This design was run with modified .lib files in place of the original ASAP7 PDK's. Gate delays, capacitances and power were changed (see the excerpt below), so these are not the results of the original ASAP7. The PDK's .lef, .gds and wire RC files are unchanged.

$ cat config.mk
export PLATFORM = asap7
export DESIGN_NAME = sv12_lrm_p0639_muxn_rr
export DESIGN_NICKNAME = d
export VERILOG_FILES = /design/src/rtl/sv12_lrm_p0639_muxn_rr.sv
export SDC_FILE = /design/constraint.sdc
export NUM_CORES = 1
export LEC_CHECK = 0
export ABC_AREA = 1
export BC_NLDM_LIB_FILES = /design/modified/asap7sc7p5t_AO_RVT_FF_nldm_211120.lib /design/modified/asap7sc7p5t_INVBUF_RVT_FF_nldm_220122.lib /design/modified/asap7sc7p5t_OA_RVT_FF_nldm_211120.lib /design/modified/asap7sc7p5t_SIMPLE_RVT_FF_nldm_211120.lib /design/modified/asap7sc7p5t_SEQ_RVT_FF_nldm_220123.lib
export BUFFER_PORTS_ARGS = -buffer_cell BUFx4_ASAP7_75t_R
export CORE_AREA = 1 1 7.5 7.7
export CORNER = BC
export CTS_BUF_LIST = BUFx16f_ASAP7_75t_R
export DETAILED_ROUTE_END_ITERATION = 6
export DIE_AREA = 0 0 8.5 8.7
export PLACE_DENSITY_LB_ADDON = 0.15
export SYNTH_ARGS = -nofsm -noshare
export SYNTH_HDL_FRONTEND = slang
export SYNTH_SLANG_ARGS = --single-unit
$ cat constraint.sdc
# times in ps, capacitances in fF
create_clock -name clk -period 384 [get_ports clk]
set_clock_uncertainty 5 [all_clocks]
set_input_delay 76.8 -clock clk [delete_from_list [all_inputs] [get_ports clk]]
set_output_delay 76.8 -clock clk [all_outputs]
set_load 2 [all_outputs]
$ cat src/rtl/sv12_lrm_p0639_muxn_rr.sv
// sv12_lrm_p0639_muxn_rr: N-to-1 valid/ready funnel with a single registered
// output stage. Arbitration is round-robin (ARB_MODE=0) or fixed priority,
// lowest index wins (ARB_MODE=1).
//
// Optional build macro: MUXN_PARITY_EN adds out_par, the even parity (XOR
// reduction) of the registered out_data.
//
// Ports:
//   clk        rising-edge clock
//   rst_n      asynchronous active-low reset
//   in_valid   per-channel request                         [N_CH]
//   in_data    packed channel data, ch i at [i*WIDTH +: WIDTH]
//   in_ready   per-channel accept, combinational           [N_CH]
//   out_valid  output register holds a beat
//   out_data   registered selected data                    [WIDTH]
//   out_sel    index of the channel that produced out_data [SEL_W]
//   out_par    parity of out_data (MUXN_PARITY_EN only)
//   out_ready  downstream accept
module sv12_lrm_p0639_muxn_rr #(
   parameter int unsigned N_CH     = 4,
   parameter int unsigned WIDTH    = 8,
   parameter int unsigned ARB_MODE = 0,
   localparam int unsigned SEL_W   = (N_CH > 1) ? $clog2(N_CH) : 1
) (
   input  logic                    clk,
   input  logic                    rst_n,
   input  logic [N_CH-1:0]         in_valid,
   input  logic [N_CH*WIDTH-1:0]   in_data,
   output logic [N_CH-1:0]         in_ready,
   output logic                    out_valid,
   output logic [WIDTH-1:0]        out_data,
   output logic [SEL_W-1:0]        out_sel,
`ifdef MUXN_PARITY_EN
   output logic                    out_par,
`endif
   input  logic                    out_ready
);

   logic [WIDTH-1:0] ch_data [N_CH];

   logic             out_valid_q, out_valid_d;
   logic [WIDTH-1:0] out_data_q,  out_data_d;
   logic [SEL_W-1:0] out_sel_q,   out_sel_d;
   logic [SEL_W-1:0] rr_ptr_q,    rr_ptr_d;

   logic             found_c;
   logic [SEL_W-1:0] grant_c;
   logic             load_en_c;
   logic             xfer_c;
   int               idx_c;

   // Unpack the flat data bus into one word per channel.
   for (genvar i = 0; i < int'(N_CH); i++) begin : g_unpack
      assign ch_data[i] = in_data[i*WIDTH +: WIDTH];
   end

   // Grant search: rotate the start point to rr_ptr in round-robin mode, start
   // at 0 in fixed-priority mode; the first valid channel encountered wins.
   always_comb begin
      found_c = 1'b0;
      grant_c = '0;
      idx_c   = 0;
      for (int k = 0; k < int'(N_CH); k++) begin
         idx_c = (ARB_MODE == 0) ? int'(rr_ptr_q) + k : k;
         if (idx_c >= int'(N_CH)) idx_c = idx_c - int'(N_CH);
         if (!found_c && in_valid[SEL_W'(idx_c)]) begin
            found_c = 1'b1;
            grant_c = SEL_W'(idx_c);
         end
      end
   end

   // Handshake and next-state: load when empty or draining this cycle.
   always_comb begin
      out_valid_d = out_valid_q;
      out_data_d  = out_data_q;
      out_sel_d   = out_sel_q;
      rr_ptr_d    = rr_ptr_q;
      in_ready    = '0;

      load_en_c = !out_valid_q || out_ready;
      xfer_c    = load_en_c && found_c;
      in_ready[grant_c] = xfer_c;

      if (xfer_c) begin
         out_valid_d = 1'b1;
         out_data_d  = ch_data[grant_c];
         out_sel_d   = grant_c;
         // Pointer moves past the winner; wraps at the last channel.
         if (ARB_MODE == 0) begin
            rr_ptr_d = (grant_c == SEL_W'(N_CH - 1)) ? '0 : grant_c + SEL_W'(1);
         end
      end else if (out_valid_q && out_ready) begin
         out_valid_d = 1'b0;
      end
   end

   // Output stage and arbitration pointer.
   always_ff @(posedge clk or negedge rst_n) begin
      if (!rst_n) begin
         out_valid_q <= 1'b0;
         out_data_q  <= '0;
         out_sel_q   <= '0;
         rr_ptr_q    <= '0;
      end else begin
         out_valid_q <= out_valid_d;
         out_data_q  <= out_data_d;
         out_sel_q   <= out_sel_d;
         rr_ptr_q    <= rr_ptr_d;
      end
   end

   assign out_valid = out_valid_q;
   assign out_data  = out_data_q;
   assign out_sel   = out_sel_q;

`ifdef MUXN_PARITY_EN
   logic out_par_q;

   // Parity tracks the data register on the same edge.
   always_ff @(posedge clk or negedge rst_n) begin
      if (!rst_n) out_par_q <= 1'b0;
      else        out_par_q <= ^out_data_d;
   end

   assign out_par = out_par_q;
`endif

endmodule

$ cat asap7_excerpts/config.mk
# Excerpt of asap7/config.mk
# A value set with ?= is a default, which the design's own settings replace.
export DONT_USE_CELLS          = *x1p*_ASAP7* *xp*_ASAP7*
export DONT_USE_CELLS          += SDF* ICG*
export IO_PLACER_H             ?= M4
export IO_PLACER_V             ?= M5
export MIN_ROUTING_LAYER       ?= M2
export MIN_CLK_ROUTING_LAYER   ?= M4
export MAX_ROUTING_LAYER       ?= M7
$ cat asap7_excerpts/tech.lef
# Excerpt of asap7/lef/asap7_tech_1x_201209.lef
LAYER M2
  TYPE ROUTING ;
  DIRECTION HORIZONTAL ;
  WIDTH 0.018 ;
  PITCH 0.045 0.036 ;
END M2
LAYER M3
  TYPE ROUTING ;
  DIRECTION VERTICAL ;
  PITCH 0.036 ;
  WIDTH 0.018 ;
END M3
LAYER M4
  TYPE ROUTING ;
  DIRECTION HORIZONTAL ;
  PITCH 0.048 ;
  WIDTH 0.024 ;
END M4
LAYER M5
  TYPE ROUTING ;
  DIRECTION VERTICAL ;
  PITCH 0.048 ;
  WIDTH 0.024 ;
END M5
LAYER M6
  TYPE ROUTING ;
  DIRECTION HORIZONTAL ;
  PITCH 0.064 ;
  WIDTH 0.032 ;
END M6
LAYER M7
  TYPE ROUTING ;
  DIRECTION VERTICAL ;
  PITCH 0.064 ;
  WIDTH 0.032 ;
  TYPE ROUTING ;
  DIRECTION VERTICAL ;
END M7
# Excerpt of asap7/lef/asap7sc7p5t_28_R_1x_220121a.lef
SITE asap7sc7p5t
  CLASS CORE ;
  SIZE 0.054 BY 0.270 ;
END asap7sc7p5t
$ cat asap7_excerpts/setRC.tcl
# Excerpt of asap7/setRC.tcl
# kohm/um and fF/um, for estimates until the routed wires are extracted.
set_layer_rc -layer M2 -resistance 4.62311E-02 -capacitance 1.84542E-01
set_layer_rc -layer M3 -resistance 3.63251E-02 -capacitance 1.53955E-01
set_layer_rc -layer M4 -resistance 2.03083E-02 -capacitance 1.89434E-01
set_layer_rc -layer M5 -resistance 1.93005E-02 -capacitance 1.71593E-01
set_layer_rc -layer M6 -resistance 1.18619E-02 -capacitance 1.76146E-01
set_layer_rc -layer M7 -resistance 1.25311E-02 -capacitance 1.47030E-01
set_wire_rc -signal -resistance 3.23151E-02 -capacitance 1.73323E-01
set_wire_rc -clock -resistance 5.13971E-02 -capacitance 1.44549E-01
$ cat asap7_excerpts/modified/cells.lib
/* modified .lib: these are not the original PDK's values */
/* Excerpt of the modified library that the flow read. It holds, for a selection of cell families,
   the type with the most total area after synthesis of the first run. It also covers part of the
   worst setup path after layout of the first run. Some of that path's arcs have their delay table,
   with only the index points near the path's slews and loads. Where several tables fit an arc's
   edges, the slowest sets its delay; tables that set no delay on this path are left out. Further
   tables are examples, with their first few index points only. Units and nominal conditions, the
   same in each file, are given once. Other cells, attributes and tables are omitted. */
/* /design/modified/asap7sc7p5t_AO_RVT_FF_nldm_211120.lib (modified) */
library (asap7sc7p5t_AO_RVT_FF_nldm_211120) {
  delay_model : table_lookup;
  capacitive_load_unit (1,ff);
  leakage_power_unit : "1pW";
  time_unit : "1ps";
  voltage_unit : "1V";
  nom_voltage : 0.77;
  lu_table_template (delay_template_7x7_x1) {
    variable_1 : input_net_transition;
    variable_2 : total_output_net_capacitance;
  }
  cell (AOI21x1_ASAP7_75t_R) {
    area : 0.11664;
    leakage_power () {
      value : 84.0243;
    }
    pin (Y) {
      direction : output;
      function : "(!A1 * !B) + (!A2 * !B)";
      max_capacitance : 23.04;
      timing () {
        related_pin : "A1";
        timing_sense : negative_unate;
        timing_type : combinational;
        cell_rise (delay_template_7x7_x1) {
          index_1 ("5, 10, 20");
          index_2 ("0.36, 0.72");
          values ( \
            "8.05699, 9.4559", \
            "9.32627, 10.8814", \
            "11.0629, 12.8536" \
          );
        }
      }
    }
    pin (A1) {
      direction : input;
      capacitance : 1.84729;
    }
    pin (A2) {
      direction : input;
      capacitance : 1.62376;
    }
    pin (B) {
      direction : input;
      capacitance : 1.85001;
    }
  }
}
/* /design/modified/asap7sc7p5t_INVBUF_RVT_FF_nldm_220122.lib (modified) */
library (asap7sc7p5t_INVBUF_RVT_FF_nldm_211120) {
  lu_table_template (delay_template_7x7_x1) {
    variable_1 : input_net_transition;
    variable_2 : total_output_net_capacitance;
  }
  cell (BUFx4_ASAP7_75t_R) {
    area : 0.10206;
    pin (Y) {
      direction : output;
      function : "A";
      max_capacitance : 184.32;
      timing () {
        related_pin : "A";
        timing_sense : positive_unate;
        timing_type : combinational;
        cell_rise (delay_template_7x7_x1) {
          index_1 ("5, 10, 20");
          index_2 ("2.88, 5.76");
          values ( \
            "20.0948, 23.0822", \
            "21.832, 24.891", \
            "25.3225, 28.285" \
          );
        }
      }
    }
    pin (A) {
      direction : input;
      capacitance : 0.6809;
    }
  }
  cell (BUFx6f_ASAP7_75t_R) {
    area : 0.1458;
    leakage_power () {
      value : 200.916;
    }
    pin (Y) {
      direction : output;
      function : "A";
      max_capacitance : 184.32;
    }
    pin (A) {
      direction : input;
      capacitance : 1.5598;
    }
  }
  cell (INVx1_ASAP7_75t_R) {
    area : 0.04374;
    leakage_power () {
      value : 39.4656;
    }
    pin (Y) {
      direction : output;
      function : "!A";
      max_capacitance : 46.08;
      timing () {
        related_pin : "A";
        timing_sense : negative_unate;
        timing_type : combinational;
        cell_fall (delay_template_7x7_x1) {
          index_1 ("10, 20, 40");
          index_2 ("0.72, 1.44, 2.88");
          values ( \
            "6.67879, 8.96848, 12.8478", \
            "8.40878, 11.481, 16.2256", \
            "10.5667, 14.7089, 21.1246" \
          );
        }
      }
    }
    pin (A) {
      direction : input;
      capacitance : 0.793111;
    }
  }
  cell (INVx8_ASAP7_75t_R) {
    area : 0.1458;
    pin (Y) {
      direction : output;
      function : "!A";
      max_capacitance : 368.64;
      timing () {
        related_pin : "A";
        timing_sense : negative_unate;
        timing_type : combinational;
        cell_rise (delay_template_7x7_x1) {
          index_1 ("20, 40, 80");
          index_2 ("11.52, 23.04");
          values ( \
            "13.188, 18.5532", \
            "17.3902, 24.4733", \
            "23.384, 32.7216" \
          );
        }
      }
    }
    pin (A) {
      direction : input;
      capacitance : 5.94081;
    }
  }
}
/* /design/modified/asap7sc7p5t_OA_RVT_FF_nldm_211120.lib (modified) */
library (asap7sc7p5t_OA_RVT_FF_nldm_211120) {
  lu_table_template (delay_template_7x7_x1) {
    variable_1 : input_net_transition;
    variable_2 : total_output_net_capacitance;
  }
  power_lut_template (power_template_7x7_x1) {
    variable_1 : input_transition_time;
    variable_2 : total_output_net_capacitance;
  }
  cell (OAI21x1_ASAP7_75t_R) {
    area : 0.11664;
    leakage_power () {
      value : 76.0069;
    }
    pin (Y) {
      direction : output;
      function : "(!A1 * !A2) + (!B)";
      max_capacitance : 46.08;
      timing () {
        related_pin : "B";
        timing_sense : negative_unate;
        timing_type : combinational;
        when : "(!A1 * A2)";
        cell_fall (delay_template_7x7_x1) {
          index_1 ("10, 20, 40");
          index_2 ("1.44, 2.88, 5.76, 11.52");
          values ( \
            "8.14951, 10.699, 15.8026, 25.8173", \
            "10.2128, 13.2531, 18.4329, 28.4072", \
            "12.8815, 16.8407, 23.3327, 33.7805" \
          );
        }
      }
      internal_power () {
        related_pin : "B";
        when : "(!A1 * A2)";
        rise_power (power_template_7x7_x1) {
          index_1 ("5, 10");
          index_2 ("0.72, 1.44, 2.88");
          values ( \
            "0.304865, 0.31076, 0.318959", \
            "0.297803, 0.30136, 0.308876" \
          );
        }
      }
    }
    pin (A1) {
      direction : input;
      capacitance : 1.67293;
    }
    pin (A2) {
      direction : input;
      capacitance : 1.45654;
    }
    pin (B) {
      direction : input;
      capacitance : 1.8615;
    }
  }
}
/* /design/modified/asap7sc7p5t_SIMPLE_RVT_FF_nldm_211120.lib (modified) */
library (asap7sc7p5t_SIMPLE_RVT_FF_nldm_250407) {
  lu_table_template (delay_template_7x7) {
    variable_1 : input_net_transition;
    variable_2 : total_output_net_capacitance;
  }
  power_lut_template (power_template_7x7) {
    variable_1 : input_transition_time;
    variable_2 : total_output_net_capacitance;
  }
  cell (AND2x2_ASAP7_75t_R) {
    area : 0.08748;
    pin (Y) {
      direction : output;
      function : "(A * B)";
      max_capacitance : 92.16;
      timing () {
        related_pin : "A";
        timing_sense : positive_unate;
        timing_type : combinational;
        cell_fall (delay_template_7x7) {
          index_1 ("20, 40");
          index_2 ("2.88, 5.76, 11.52");
          values ( \
            "24.2804, 28.5087, 36.2102", \
            "30.1825, 34.5028, 42.2561" \
          );
        }
      }
    }
    pin (A) {
      direction : input;
      capacitance : 0.825669;
    }
    pin (B) {
      direction : input;
      capacitance : 0.842436;
    }
  }
  cell (AND3x1_ASAP7_75t_R) {
    area : 0.08748;
    cell_leakage_power : 67.7064;
    leakage_power () {
      value : 67.7064;
    }
    pin (Y) {
      direction : output;
      function : "(A * B * C)";
      max_capacitance : 46.08;
    }
    pin (A) {
      direction : input;
      capacitance : 0.95385;
    }
    pin (B) {
      direction : input;
      capacitance : 0.894173;
    }
    pin (C) {
      direction : input;
      capacitance : 0.942309;
    }
  }
  cell (NAND2x1_ASAP7_75t_R) {
    area : 0.08748;
    cell_leakage_power : 51.116;
    leakage_power () {
      value : 51.116;
    }
    pin (Y) {
      direction : output;
      function : "(!A) + (!B)";
      max_capacitance : 46.08;
      timing () {
        related_pin : "A";
        timing_sense : negative_unate;
        timing_type : combinational;
        cell_rise (delay_template_7x7) {
          index_1 ("5, 10, 20");
          index_2 ("0.72, 1.44");
          values ( \
            "11.3222, 14.2455", \
            "13.7152, 16.656", \
            "17.9497, 21.4487" \
          );
        }
      }
    }
    pin (A) {
      direction : input;
      capacitance : 1.42425;
    }
    pin (B) {
      direction : input;
      capacitance : 1.42633;
    }
  }
  cell (NOR2x1_ASAP7_75t_R) {
    area : 0.08748;
    cell_leakage_power : 55.0475;
    leakage_power () {
      value : 55.0475;
    }
    pin (Y) {
      direction : output;
      function : "(!A * !B)";
      max_capacitance : 46.08;
      internal_power () {
        related_pin : "B";
        rise_power (power_template_7x7) {
          index_1 ("5, 10, 20");
          index_2 ("0.72, 1.44, 2.88");
          values ( \
            "0.582777, 0.596245, 0.607077", \
            "0.567803, 0.578972, 0.593691", \
            "0.565157, 0.570824, 0.580211" \
          );
        }
      }
    }
    pin (A) {
      direction : input;
      capacitance : 1.27464;
    }
    pin (B) {
      direction : input;
      capacitance : 1.2919;
    }
  }
  cell (NOR2x2_ASAP7_75t_R) {
    area : 0.1458;
    pin (Y) {
      direction : output;
      function : "(!A * !B)";
      max_capacitance : 92.16;
      timing () {
        related_pin : "B";
        timing_sense : negative_unate;
        timing_type : combinational;
        cell_fall (delay_template_7x7) {
          index_1 ("10, 20");
          index_2 ("2.88, 5.76");
          values ( \
            "8.35992, 11.5677", \
            "10.5132, 14.3296" \
          );
        }
      }
    }
    pin (A) {
      direction : input;
      capacitance : 2.46672;
    }
    pin (B) {
      direction : input;
      capacitance : 2.6051;
    }
  }
  cell (OR2x6_ASAP7_75t_R) {
    area : 0.17496;
    cell_leakage_power : 249.206;
    leakage_power () {
      value : 249.206;
    }
    pin (Y) {
      direction : output;
      function : "(A) + (B)";
      max_capacitance : 184.32;
      timing () {
        related_pin : "A";
        timing_sense : positive_unate;
        timing_type : combinational;
        cell_rise (delay_template_7x7) {
          index_1 ("5, 10, 20");
          index_2 ("2.88, 5.76, 11.52");
          values ( \
            "17.6921, 19.9501, 23.743", \
            "19.5484, 21.8014, 25.5985", \
            "23.1575, 25.398, 29.1742" \
          );
        }
      }
    }
    pin (A) {
      direction : input;
      capacitance : 1.23539;
    }
    pin (B) {
      direction : input;
      capacitance : 1.23011;
    }
  }
  cell (TIEHIx1_ASAP7_75t_R) {
    area : 0.04374;
    cell_leakage_power : 0.717822;
    leakage_power () {
      value : 0.717822;
    }
    pin (H) {
      direction : output;
      function : "1";
    }
  }
  cell (XOR2x2_ASAP7_75t_R) {
    area : 0.16038;
    cell_leakage_power : 97.7864;
    leakage_power () {
      value : 97.7864;
    }
    pin (Y) {
      direction : output;
      function : "(A * !B) + (!A * B)";
      max_capacitance : 92.16;
      timing () {
        related_pin : "A";
        timing_sense : non_unate;
        timing_type : combinational;
        cell_rise (delay_template_7x7) {
          index_1 ("5, 10");
          index_2 ("1.44, 2.88, 5.76");
          values ( \
            "20.4197, 22.705, 26.5953", \
            "21.7168, 24.0057, 27.8952" \
          );
        }
      }
    }
    pin (A) {
      direction : input;
      capacitance : 1.53357;
    }
    pin (B) {
      direction : input;
      capacitance : 1.66588;
    }
  }
}
/* /design/modified/asap7sc7p5t_SEQ_RVT_FF_nldm_220123.lib (modified) */
library (asap7sc7p5t_SEQ_RVT_FF_nldm_220123) {
  lu_table_template (delay_template_7x7) {
    variable_1 : input_net_transition;
    variable_2 : total_output_net_capacitance;
  }
  power_lut_template (passive_power_template_7x1) {
    variable_1 : input_transition_time;
  }
  cell (DFFASRHQNx1_ASAP7_75t_R) {
    area : 0.37908;
    leakage_power () {
      value : 184.951;
    }
    pin (QN) {
      direction : output;
      function : "IQN";
      max_capacitance : 46.08;
      timing () {
        related_pin : "CLK";
        timing_sense : non_unate;
        timing_type : rising_edge;
        cell_fall (delay_template_7x7) {
          index_1 ("5, 10, 20");
          index_2 ("0.72, 1.44");
          values ( \
            "43.4617, 48.1244", \
            "45.285, 49.9537", \
            "48.6196, 53.2809" \
          );
        }
      }
    }
    pin (CLK) {
      direction : input;
      capacitance : 0.573593;
      internal_power () {
        when : "(!D * !RESETN * !SETN * !QN)";
        rise_power (passive_power_template_7x1) {
          index_1 ("5, 10");
          values ( \
            "0.197355, 0.194499" \
          );
        }
      }
    }
    pin (D) {
      direction : input;
      capacitance : 0.710709;
    }
    pin (RESETN) {
      direction : input;
      capacitance : 0.915316;
    }
    pin (SETN) {
      direction : input;
      capacitance : 1.32748;
    }
    ff (IQN,IQNN) {
      clear : "!SETN";
      clocked_on : "CLK";
      next_state : "!D";
      preset : "!RESETN";
    }
  }
}
Results with the modified .lib:
# Word level (Yosys, flattened, before mapping)
# Index checks and enable logic that the tools add are counted.
[totals]
input_bits = 39
ff_bits = 13
word_cells = 70
output_inout_bits = 15
[op_classes]
n_reduce_logical = 12
magnitude_cmp = 11
bitwise = 2
mux = 32
eq_ne = 1
add_sub_neg = 8
[op_table]
columns = ["operator", "count"]
rows = [
  ["two-way mux 2 bit", 9],
  ["binary-select mux 8 bit (select 2 bit)", 1],
  ["less-than comparator 2 x 4 -> 1 bit (second input constant)", 4],
  ["two-way mux 8 bit", 2],
  ["two-way mux 1 bit", 15],
  ["greater-or-equal comparator 3 bit (second input constant)", 4],
  ["binary-select mux 1 bit (select 2 bit)", 4],
  ["subtractor 2 x 1 -> 2 bit (second input constant)", 4],
  ["adder 2 x 2 -> 3 bit (second input constant)", 2],
  ["logical AND 1 bit", 6],
  ["bitwise AND 4 bit", 1],
  ["logical NOT 1 bit", 4],
  ["adder 2 x 1 -> 3 bit (second input constant)", 1],
  ["greater-or-equal comparator 2 x 3 -> 1 bit (second input constant)", 1],
  ["less-than comparator 2 x 3 -> 1 bit (second input constant)", 1],
  ["NOT 2 -> 3 bit", 1],
  ["adder 2 x 1 -> 2 bit (second input constant)", 1],
  ["demux 1 bit (select 2 bit)", 1],
  ["== test 2 bit (second input constant)", 1],
  ["greater-or-equal comparator 2 x 1 -> 1 bit (second input constant)", 1],
  ["nonzero test 2 bit", 1],
  ["logical OR 1 bit", 1],
]

# Depth between registers and ports, before layout
# Gate-level depths: netlist of the first run.
[logic_depth]
ltp_word = 20
mapped_depth = 14
ltp_nobuf = 12

# Worst setup path before layout of the first run
# No wires, ideal clock.
[synth_timing]
path_type = "input port to output port"
startpoint = "input in_valid[3]"
endpoint = "output in_ready[2]"
cell_stages = 9
path_slack_ps = 56.7
path_buffers = 1
t_arrival_ps = 245.5
path_cell_list = "INVx1 > NOR2x1 > OAI21x1 > OAI21x1 > INVx1 > AND3x1 > NOR3x1 > BUFx2 > NOR2x1"
[synth_via]
elab_chain_cells = 18
[synth_lines]
columns = ["element", "line_no", "text"]
rows = [
  ["from (decl)", "27", "input logic [N_CH-1:0] in_valid,"],
  ["binary-select mux 1 bit (select 2 bit)", "66", "if (!found_c && in_valid[SEL_W'(idx_c)]) begin"],
  ["two-way mux 1 bit (not written as such) (2 in a row)", "66", ""],
  ["two-way mux 1 bit", "66", ""],
  ["logical NOT 1 bit", "66", ""],
  ["logical AND 1 bit", "66", ""],
  ["two-way mux 1 bit", "66", ""],
  ["logical NOT 1 bit", "66", ""],
  ["logical AND 1 bit", "66", ""],
  ["two-way mux 1 bit", "66", ""],
  ["logical NOT 1 bit", "66", ""],
  ["logical AND 1 bit", "66", ""],
  ["two-way mux 2 bit", "66", ""],
  ["less-than comparator 2 x 3 -> 1 bit (not written as such) or greater-or-equal comparator 2 x 1 -> 1 bit (tied branches)", "83", "in_ready[grant_c] = xfer_c;"],
  ["logical AND 1 bit (not written as such)", "83", ""],
  ["two-way mux 1 bit (not written as such)", "83", ""],
  ["demux 1 bit (select 2 bit)", "83", ""],
  ["bitwise AND 4 bit (no line) *", "--", ""],
  ["to (decl)", "29", "output logic [N_CH-1:0] in_ready,"],
]
# Every way passes the cells marked *; elsewhere a longest branch is shown, timed or not. The select of a mux whose other input is x is not followed.

# Worst setup path in the final report of the first run
[layout_timing]
startpoint = "register rr_ptr_q[0]"
endpoint = "output in_ready[0]"
[layout_via]
elab_chain_cells = 20
[layout_lines]
columns = ["element", "line_no", "text"]
rows = [
  ["from (decl)", "44", "logic [SEL_W-1:0] rr_ptr_q, rr_ptr_d;"],
  ["from (signal assigned)", "109", "rr_ptr_q <= rr_ptr_d;"],
  ["parallel branches: the longest is 19 deep, another holds adder 2 x 1 -> 3 bit", "--", ""],
  ["bitwise AND 4 bit (no line) *", "--", ""],
]
# Every way passes the cells marked *. The select of a mux whose other input is x is not followed.

# Use of the excerpt's cells after synthesis of the first run
[synth_cells_by_type]
columns = ["cell_type", "count", "total_area_um2"]
rows = [
  ["OAI21x1", 58, 6.765],
  ["DFFASRHQNx1", 13, 4.928],
  ["NOR2x1", 29, 2.537],
  ["NOR2x2", 12, 1.750],
  ["INVx1", 37, 1.618],
  ["NAND2x1", 9, 0.787],
  ["BUFx6f", 3, 0.437],
  ["AND3x1", 3, 0.262],
  ["OR2x6", 1, 0.175],
  ["XOR2x2", 1, 0.160],
  ["INVx8", 1, 0.146],
  ["AOI21x1", 1, 0.117],
  ["AND2x2", 1, 0.087],
  ["TIEHIx1", 1, 0.044],
  ["other types (9)", 14, 1.254],
  ["total", 184, 21.068],
]

# Cell delays on the worst setup path of the routed design of the first run
# Loads are pin plus wire capacitance. Wire resistance can move a delay away from a plain table lookup.
[layout_launch]
path_type = "flip-flop to output port"
launch_clk_at_ps = 31.6
[layout_arcs]
columns = ["cell_type", "arc", "edge_in_out", "input_wire_delay_ps", "input_transition_ps", "load_cap_fF", "arc_delay_ps"]
rows = [
  ["DFFASRHQNx1", "CLK->QN", "rise->fall", 0.0, 7.8, 0.83, 45.2],
  ["BUFx3", "A->Y", "fall->fall", 0.0, 17.6, 18.05, 32.4],
  ["INVx8", "A->Y", "fall->rise", 1.7, 40.6, 11.55, 16.9],
  ["NOR2x2", "A->Y", "rise->fall", 1.7, 22.7, 3.08, 12.5],
  ["NOR2x1", "B->Y", "fall->rise", 0.2, 14.2, 3.17, 13.8],
  ["INVx1", "A->Y", "rise->fall", 0.2, 21.7, 1.52, 12.0],
  ["OAI21x1", "A2->Y", "fall->rise", 0.1, 14.6, 2.66, 12.9],
  ["NOR2x2", "B->Y", "rise->fall", 0.2, 19.2, 5.27, 13.3],
  ["AND2x2", "A->Y", "fall->fall", 0.2, 20.6, 3.31, 24.9],
  ["INVx2", "A->Y", "fall->rise", 0.4, 13.5, 1.89, 8.7],
  ["OAI21x1", "B->Y", "rise->fall", 0.1, 10.5, 4.74, 14.0],
  ["NOR2x1", "B->Y", "fall->rise", 0.4, 23.5, 1.44, 11.2],
  ["BUFx4", "A->Y", "rise->rise", 0.3, 14.5, 2.13, 22.6],
]
[layout_path_end]
t_arrival_ps = 277.6
t_required_ps = 302.2
path_slack_ps = 24.6

Results with the modified .lib:
==> summary.md, run 1 <==
| Metric | Value |
|---|---|
| Post-Route WL | `403 µm` |
| Final #Nets | `294` |
| 1st-iter DRT viols | `3` |
| Register bit total from synthesis | `13` |
| Clock latency on the worst-skew pair | `32 ps` |
| CTS sink cnt | `13` |
| Htree depth | `1` |
| GR Layer Usage M2 | `17.3%` |
| Via count | `1624` |
| Critical path required time | `302 ps` |
| Chip Height | `8.70 µm` |
| GR peak layer | `M2` |
| Worst min-delay path class | `input port to async pin` |
| Synth Instances | `184` |
| Cells along the critical path | `BUFx3 -> INVx8 -> NOR2x2 -> NOR2x1 -> INVx1 -> OAI21x1 -> NOR2x2 -> AND2x2 -> INVx2 -> OAI21x1 -> NOR2x1 -> BUFx4` |
| Seq/Total Area, Yosys | `between 20% and 30%` |
| Gp weighted congestion | `roughly 0.49` |
| Slew Limit Headroom | `76.1%` |
| Die ar. | `74.0 µm²` |
| # hold bufs at CTS | `0` |
| Vias per cell | `5.38` |
| MaxCap Viol Count | `0` |
| Vias in the first global route | `1641` |
| Residual DRC count | `0` |
| Die X | `approximately 8.5 µm` |
| Dpl ws | `40.4 ps` |
| # port buffers | `53` |
| M3 wire len | `about 160 µm` |
| RSZ-0062 raised after global routing | `false` |
| Fmax | `2780 MHz` |
| Clock transition at the registers of the reported paths | `8 ps` |
| Core Rows | `24` |
| Delay-heaviest family, CP | `buffers and inverters` |
| Main combinational cell family by area after synthesis | `compound AO/OA/AOI/OAI gates` |
| # IOs | `54` |
| CTS Buffer Depth | `2` |
| Worst-Margin Slew | `76.4 ps` |
| Tmin final | `359 ps` |
| Pin count of the biggest net entering global routing | `17` |
| Core area | `about 42 µm²` |
| Status | `finished, final reports clean` |
| Slowest stage delay, CP | `45 ps` |
| Startpoint types | `flip-flop` |
| Post-synthesis compound-gate area fraction | `34.7%` |
| WL M2 | `157 µm` |
| Ratio of cells with drive above 1 in the final layout | `34.3%` |
| Tot GR Track Use | `7.48%` |
| Post-DP HPWL | `350 µm` |
| Register area | `4.93 µm²` |
| Crit share post-route | `93.6%` |
| Worst EP arrival | `278 ps` |
| Syn Std Cell Area | `21.1 µm²` |
| GRT M3 Usage | `roughly 11%` |
| Number of cells upsized or downsized after cts | `0` |
| WL M4 | `approximately 42 µm` |
| Pre-antenna DRT Iters | `2` |
| Setup ws final | `about 25 ps` |
| Drt wl/cell | `1.33 µm` |
| Worst path bufs/invs | `5` |
| Num CTS Buffers | `3` |
| Final hold vios | `0` |
| Final Max Tran Viols | `0` |
| Avg Cell Area, Syn | `0.115 µm²` |
| CTS tree | `done` |
| Commonest cells after routing, fill and taps aside | `58 x OAI21x1, 53 x BUFx4, 38 x INVx1, 29 x NOR2x1` |
| Post-DRT Antenna Nets | `0` |
| Gr ovfl total | `0` |
| M4 GRT Util | `2.97%` |
| Multi-input gate area | `13.2 µm²` |
| Worst Path Max Fanout | `9` |
| Synth Warn # | `1` |
| Setup Fix Bufs, Post-CTS | `0` |
| XOR/XNOR Fraction of Synth Area | `0.761%` |
| First-pass GRT wire length | `691 µm` |
| ANT cells | `0` |
| Commonest non-fill, non-tap cell in the layout | `OAI21x1` |
| Distinct cells, synth | `23` |
| Adder-Cell Fraction of Synth Area | `0%` |
| Initial Util | `50.6%` |
| Filler Cell Count | `235` |
| Area Overhead vs Synth | `39.2%` |
| Setup TNS | `0 ps` |
| Slowest CP cell | `DFFASRHQNx1` |
| Simple-gate portion of the synthesized area | `a little over a quarter` |
| Final setup viols | `0` |
| CTS root buf | `BUFx16f` |
| Setup crit end kind | `primary output` |
| Crit path kind | `flip-flop to primary output` |
[metrics by stage]
stage          hold slack, ps  utilization, %  cell area (µm²)  cells
4_1_cts                  42.3            70.4             29.3    302
6_report                 41.8            70.4             29.3    302
3_5_place_dp             50.8            68.0             28.3    298
3_3_place_gp             50.6            68.0             28.3    298
2_1_floorplan            51.7               -             21.6    196
5_1_grt                  41.5            70.4             29.3    302
[cell type report]
type,count,share of cell area (%)
clock inverters,1,0.149
multi-input cells,120,45.2
tie cells,13,1.94
clock buffers,3,3.28
repair buffers,61,20.8
inverters,43,7.06
well taps,48,4.77
flip-flops and latches,13,16.8
[final timing paths]
check	startpoint	end	cells after the start	slack, ps
setup reg to reg	rr_ptr_q[0]$_DFFE_PN0P_	out_data[4]$_DFFE_PN0P_	13	91
max in group asynchronous	rst_n	out_valid$_DFFE_PN0P_	1	320
setup / recovery	rr_ptr_q[0]$_DFFE_PN0P_	in_ready[0]	12	25
hold reg to reg	out_sel[0]$_DFFE_PN0P_	out_sel[0]$_DFFE_PN0P_	2	52
min in group clk	out_sel[0]$_DFFE_PN0P_	out_sel[0]$_DFFE_PN0P_	2	52
hold / removal	rst_n	out_data[6]$_DFFE_PN0P_	1	42
[synthesized netlist by cell type, drive strengths merged]
cell / n / area (µm²)
NAND2: 9 / 0.787
XOR2: 1 / 0.160
AND3: 3 / 0.262
OR2: 1 / 0.175
BUF: 7 / 0.787
NOR2: 41 / 4.29
OAI22: 1 / 0.146
NOR3: 1 / 0.160
INV: 43 / 2.07
OA21: 2 / 0.204
OAI21: 58 / 6.77
AOI21: 1 / 0.117
AO21: 1 / 0.0875
TIEHI: 1 / 0.0437
AND2: 1 / 0.0875
DFFASRHQN: 13 / 4.93
[metal layers]
metal	share of wire (%)	vias to the layer above
M1	-	695
M2	39	811
M3	40	88
M4	10	30
M5	10	0
M6	0	0
M7	0	-
[flip-flops by register name (all words and copies together) (netlist names)]
name and count:
out_sel 2, rr_ptr_q 2, out_valid 1, out_data 8
[cells by family after synthesis]
kind of cell | count (synthesis)
AND/OR/NAND/NOR | 56
AO/OA/AOI/OAI | 63
other | 1
flip-flops | 13
XOR/XNOR | 1
buffers and inverters | 50
Power of run 1 is left out: the tool's default activity adds up to more than one toggle a clock period on the data nets, which glitch-free logic cannot reach.
==> inputs of run 2 (changes only) <==
Settings changed: CELL_PAD_IN_SITES_DETAIL_PLACEMENT set to 2, CELL_PAD_IN_SITES_GLOBAL_PLACEMENT set to 2, CORE_AREA 1 1 7.5 7.7 to 1 1 9.4 9.6, CTS_CLUSTER_DIAMETER set to 5, DIE_AREA 0 0 8.5 8.7 to 0 0 10.4 10.6, GPL_TIMING_DRIVEN set to 0.
Results with the modified .lib:
==> summary.md, run 2 (synthesis gave the netlist of run 1 again) <==
| Metric | Value |
|---|---|
| Status | `finished, final reports clean` |
| Gr ovfl total | `0` |
| 1st-iter DRT viols | `7` |
| Worst R2R Start | `rr_ptr_q[0]$_DFFE_PN0P_` |
| Commonest non-fill, non-tap cell in the layout | `OAI21x1` |
| CTS sink cnt | `13` |
| Slew Limit Headroom | `78.0%` |
| Pre-antenna DRT Iters | `3` |
| Area Overhead vs Synth | `45.5%` |
| Setup crit end kind | `primary output` |
| Tot GR Track Use | `5.98%` |
| Post-Route WL | `512 µm` |
| Chip Height | `roughly 11 µm` |
| # IOs | `54` |
| CTS Buffer Depth | `2` |
| Clock latency on the worst-skew pair | `32 ps` |
| Final hold vios | `0` |
| Worst EP arrival | `292 ps` |
| Final setup viols | `0` |
| Residual DRC count | `0` |
| Reg2reg setup slack | `about 86 ps` |
| Clock transition at the registers of the reported paths | `8 ps` |
| MaxCap Viol Count | `0` |
| Ratio of cells with drive above 1 in the final layout | `36.8%` |
| # port buffers | `53` |
| Via count | `1707` |
| Worst min-delay path class | `input port to async pin` |
| Pin count of the biggest net entering global routing | `14` |
| First-pass GRT wire length | `837 µm` |
| WL M2 | `215 µm` |
| Crit share post-route | `97.2%` |
| Worst Path Max Fanout | `8` |
| Dpl cells | `311` |
| Vias in the first global route | `1856` |
| Filler Cell Count | `489` |
| Crit path launch | `rr_ptr_q[0]$_DFFE_PN0P_` |
| CTS root buf | `BUFx16f` |
| WL M4 | `32 µm` |
| Gp weighted congestion | `0.501` |
| Final Max Tran Viols | `0` |
| Worst-Margin Slew | `around 70 ps` |
| Fmax | `2680 MHz` |
| Critical path required time | `302 ps` |
| Crit path kind | `flip-flop to primary output` |
| Drt wl/cell | `1.59 µm` |
| Core Rows | `31` |
| Fin cells | `323` |
| Die ar. | `110 µm²` |
| Num CTS Buffers | `3` |
| Final #Nets | `301` |
| Core area | `around 70 µm²` |
| Startpoint types | `flip-flop` |
| # hold bufs at CTS | `0` |
| Post-DP HPWL | `426 µm` |
| Initial Util | `30.1%` |
| Tmin final | `373 ps` |
| Post-DRT Antenna Nets | `0` |
| ANT cells | `0` |
| Die X | `10.4 µm` |
| M3 wire len | `232 µm` |
| Htree depth | `1` |
| Max FFs per register | `8` |
| Commonest cells after routing, fill and taps aside | `58 x OAI21x1, 53 x BUFx4, 37 x INVx1, 29 x NOR2x1` |
| CTS tree | `done` |
| Vias per cell | `~5.3` |
-- run 2: worst max-delay path, stage by stage (launching register included) --
cell and delay (ps):
DFFASRHQNx1 50, BUFx6f 25, INVx8 13, NOR2x2 10
NOR2x2 11, INVx2 10, OAI21x1 18, NOR2x1 14
INVx2 14, NOR2x2 22, OAI21x1 28, NOR2x1 14
BUFx4 24
-- run 2: worst paths after layout --
path,endpoint,cells after the start
worst max register to register,out_data[5]$_DFFE_PN0P_,13
max in group asynchronous,out_data[1]$_DFFE_PN0P_,1
worst min-delay path,out_data[5]$_DFFE_PN0P_,1
worst min register to register,out_sel[0]$_DFFE_PN0P_,2
min in group clk,out_sel[0]$_DFFE_PN0P_,2
worst max-delay path,in_ready[2],12
-- run 2: metrics by stage --
stage | TNS (ps) | hold WS [ps] | utilization (%) | setup slack, ps | area, µm²
6_report | 0 | 42.3 | 43.7 | 10.6 | 30.6
5_1_grt | -0.630 | 42.8 | 43.7 | -0.630 | 30.6
4_1_cts | 0 | 42.5 | 42.7 | 1.95 | 29.9
3_5_place_dp | 0 | 51.2 | 41.1 | 0.155 | 28.8
3_3_place_gp | 0 | 50.8 | 41.1 | 0.901 | 28.8
2_1_floorplan | 0 | 51.7 | - | 56.7 | 21.6
-- run 2: final cells by class --
cell class                 instances  area [µm²]  share of cell area (%)
clock inverter                     1      0.0437                   0.143
multi-input combinational        120        13.3                    43.2
buffer                             7       0.860                    2.81
tie                               13       0.569                    1.86
inverter                          43        2.11                    6.90
timing repair buffer              61        6.11                    19.9
clock buffer                       3       0.962                    3.14
sequential                        13        4.93                    16.1
tap                               62        1.81                    5.90
-- run 2: repair_timing --
action	CTS	global route
gates resized for setup	2	5
gates cloned	0	0
setup buffers	1	7
pin swaps	1	0
endpoints found under the setup margin	3	4
-- run 2: layer usage --
metal  GRT usage (%)  share of wire [%]  up-vias
M7                 0                  0        -
M1                 -                  -      709
M2              13.2                 42      893
M3              11.5                 45       74
M5              2.50                6.1        0
M4              2.07                6.3       31
M6                 0                  0        0
Power of run 2 is left out for the same reason.
==> inputs of run 3 (changes only) <==
Settings changed: CORE_AREA 1 1 9.4 9.6 to 1 1 9.1 9.3, DIE_AREA 0 0 10.4 10.6 to 0 0 10.1 10.3.
Clock period 384 ps to 430 ps, I/O delays scaled along.
Results with the modified .lib:
==> summary.md, run 3 (synthesis gave the netlist of run 1 again) <==
| Metric | Value |
|---|---|
| Worst min-delay path class | `input port to async pin` |
| Setup crit end kind | `primary output` |
| Crit path kind | `flip-flop to primary output` |
| Via count | `roughly 1.7k` |
| # port buffers | `between 50 and 60` |
| M3 wire len | `239 µm` |
| WL M4 | `between 30 and 40 µm` |
| Final #Nets | `between 200 and 300` |
| Gp weighted congestion | `between 0.5 and 0.6` |
| Core Rows | `30` |
| Crit share post-route | `between 90% and 100%` |
| Core area | `65.2 µm²` |
| WL M2 | `197 µm` |
| Drt wl/cell | `1.61 µm` |
| Dpl cell area | `28.8 µm²` |
| Post-Route WL | `503 µm` |
| Pre-antenna DRT Iters | `2` |
| First-pass GRT wire length | `832 µm` |
| Initial Util | `32.3%` |
| Area Overhead vs Synth | `41.2%` |
| MaxCap Viol Count | `0` |
| Post-DRT Antenna Nets | `0` |
| Final core utilization | `45.7%` |
| CTS sink cnt | `13` |
| Startpoint types | `flip-flop` |
| Clock latency on the worst-skew pair | `32 ps` |
| Htree depth | `1` |
| Num CTS Buffers | `3` |
| Fin area | `29.8 µm²` |
| Vias in the first global route | `around 1.8k` |
| Die X | `10.1 µm` |
| RSZ-0062 raised after global routing | `false` |
| Critical path required time | `339 ps` |
| Final Max Tran Viols | `0` |
| # hold bufs at CTS | `0` |
| Slew Limit Headroom | `75.8%` |
| Worst EP arrival | `314 ps` |
| Pin count of the biggest net entering global routing | `14` |
| Fmax | `2470 MHz` |
| Tmin final | `just over 400 ps` |
| Commonest non-fill, non-tap cell in the layout | `OAI21x1` |
| Dpl cells | `approximately 300` |
| Max FFs per register | `8` |
| Status | `finished, final reports clean` |
| Final setup viols | `0` |
| # IOs | `54` |
| 1st-iter DRT viols | `10` |
| Residual DRC count | `0` |
| Setup Fix Bufs, Post-CTS | `0` |
| Filler Cell Count | `476` |
| Worst Path Max Fanout | `10` |
| Clock transition at the registers of the reported paths | `8 ps` |
| Fin cells | `between 300 and 400` |
| ANT cells | `0` |
| CTS Buffer Depth | `2` |
| Top sig layer | `M5` |
| Number of cells upsized or downsized after cts | `0` |
| Setup TNS | `0 ps` |
| Die ar. | `approximately 100 µm²` |
| Gr ovfl total | `0` |
| CTS tree | `done` |
| Chip Height | `a little over 10 µm` |
| Vias per cell | `roughly 5.3` |
| Tot GR Track Use | `~6.3%` |
| Register area | `between 4 and 5 µm²` |
| Post-DP HPWL | `429 µm` |
| Final hold vios | `0` |
| Ratio of cells with drive above 1 in the final layout | `34.0%` |
| Multi-input gate area | `13.2 µm²` |
| Worst-Margin Slew | `~77 ps` |
| Commonest cells after routing, fill and taps aside | `58 x OAI21x1, 53 x BUFx4, 38 x INVx1, 29 x NOR2x1` |
| CTS root buf | `BUFx16f` |
-- run 3: cell types whose count changed in the layout (fill, tap and decap cells not counted), sizes merged --
cell	before	now
BUF	71	63
-- run 3: through the flow --
stage,worst slack (ps),hold WS (ps)
5_1_grt,12.3,51.1
4_1_cts,23.0,51.2
2_1_floorplan,84.3,55.1
3_3_place_gp,27.3,50.6
3_5_place_dp,24.8,51.7
6_report,25.0,51.2
-- run 3: cell type report --
type / instances / share of cell area, %
clock inverters: 1 / 0.147
tie cells: 13 / 1.91
multi-input cells: 120 / 44.5
repair buffers: 53 / 18.2
flip-flops and latches: 13 / 16.6
inverters: 43 / 6.96
plain buffers: 7 / 2.65
clock buffers: 3 / 3.23
well taps: 60 / 5.88
-- run 3: path summary, 6_finish.rpt --
check	depth (start not counted)	start	slack (ps)	endpoint
max in group asynchronous	1	rst_n	357	out_data[7]$_DFFE_PN0P_
min	1	rst_n	51	out_data[6]$_DFFE_PN0P_
max reg2reg	13	rr_ptr_q[0]$_DFFE_PN0P_	138	out_data[6]$_DFFE_PN0P_
min in group clk	2	out_sel[0]$_DFFE_PN0P_	51	out_sel[0]$_DFFE_PN0P_
min reg2reg	2	out_sel[0]$_DFFE_PN0P_	51	out_sel[0]$_DFFE_PN0P_
max	12	rr_ptr_q[0]$_DFFE_PN0P_	25	in_ready[3]
-- run 3: metal layers --
layer	vias to the layer above	global-route usage (%)
M4	33	2.51
M3	74	11.9
M1	693	-
M6	0	0
M7	-	0
M5	0	2.54
M2	864	13.8
-- run 3: critical path: stages, from the launching register on --
cell	delay, ps
DFFASRHQNx1	50
BUFx6f	26
INVx8	13
NOR2x2	12
NOR2x1	15
INVx1	12
OAI21x1	13
NOR2x2	14
AND2x2	26
NOR3x1	14
BUFx2	39
NOR2x1	15
BUFx4	25
Power of run 3 is left out for the same reason.
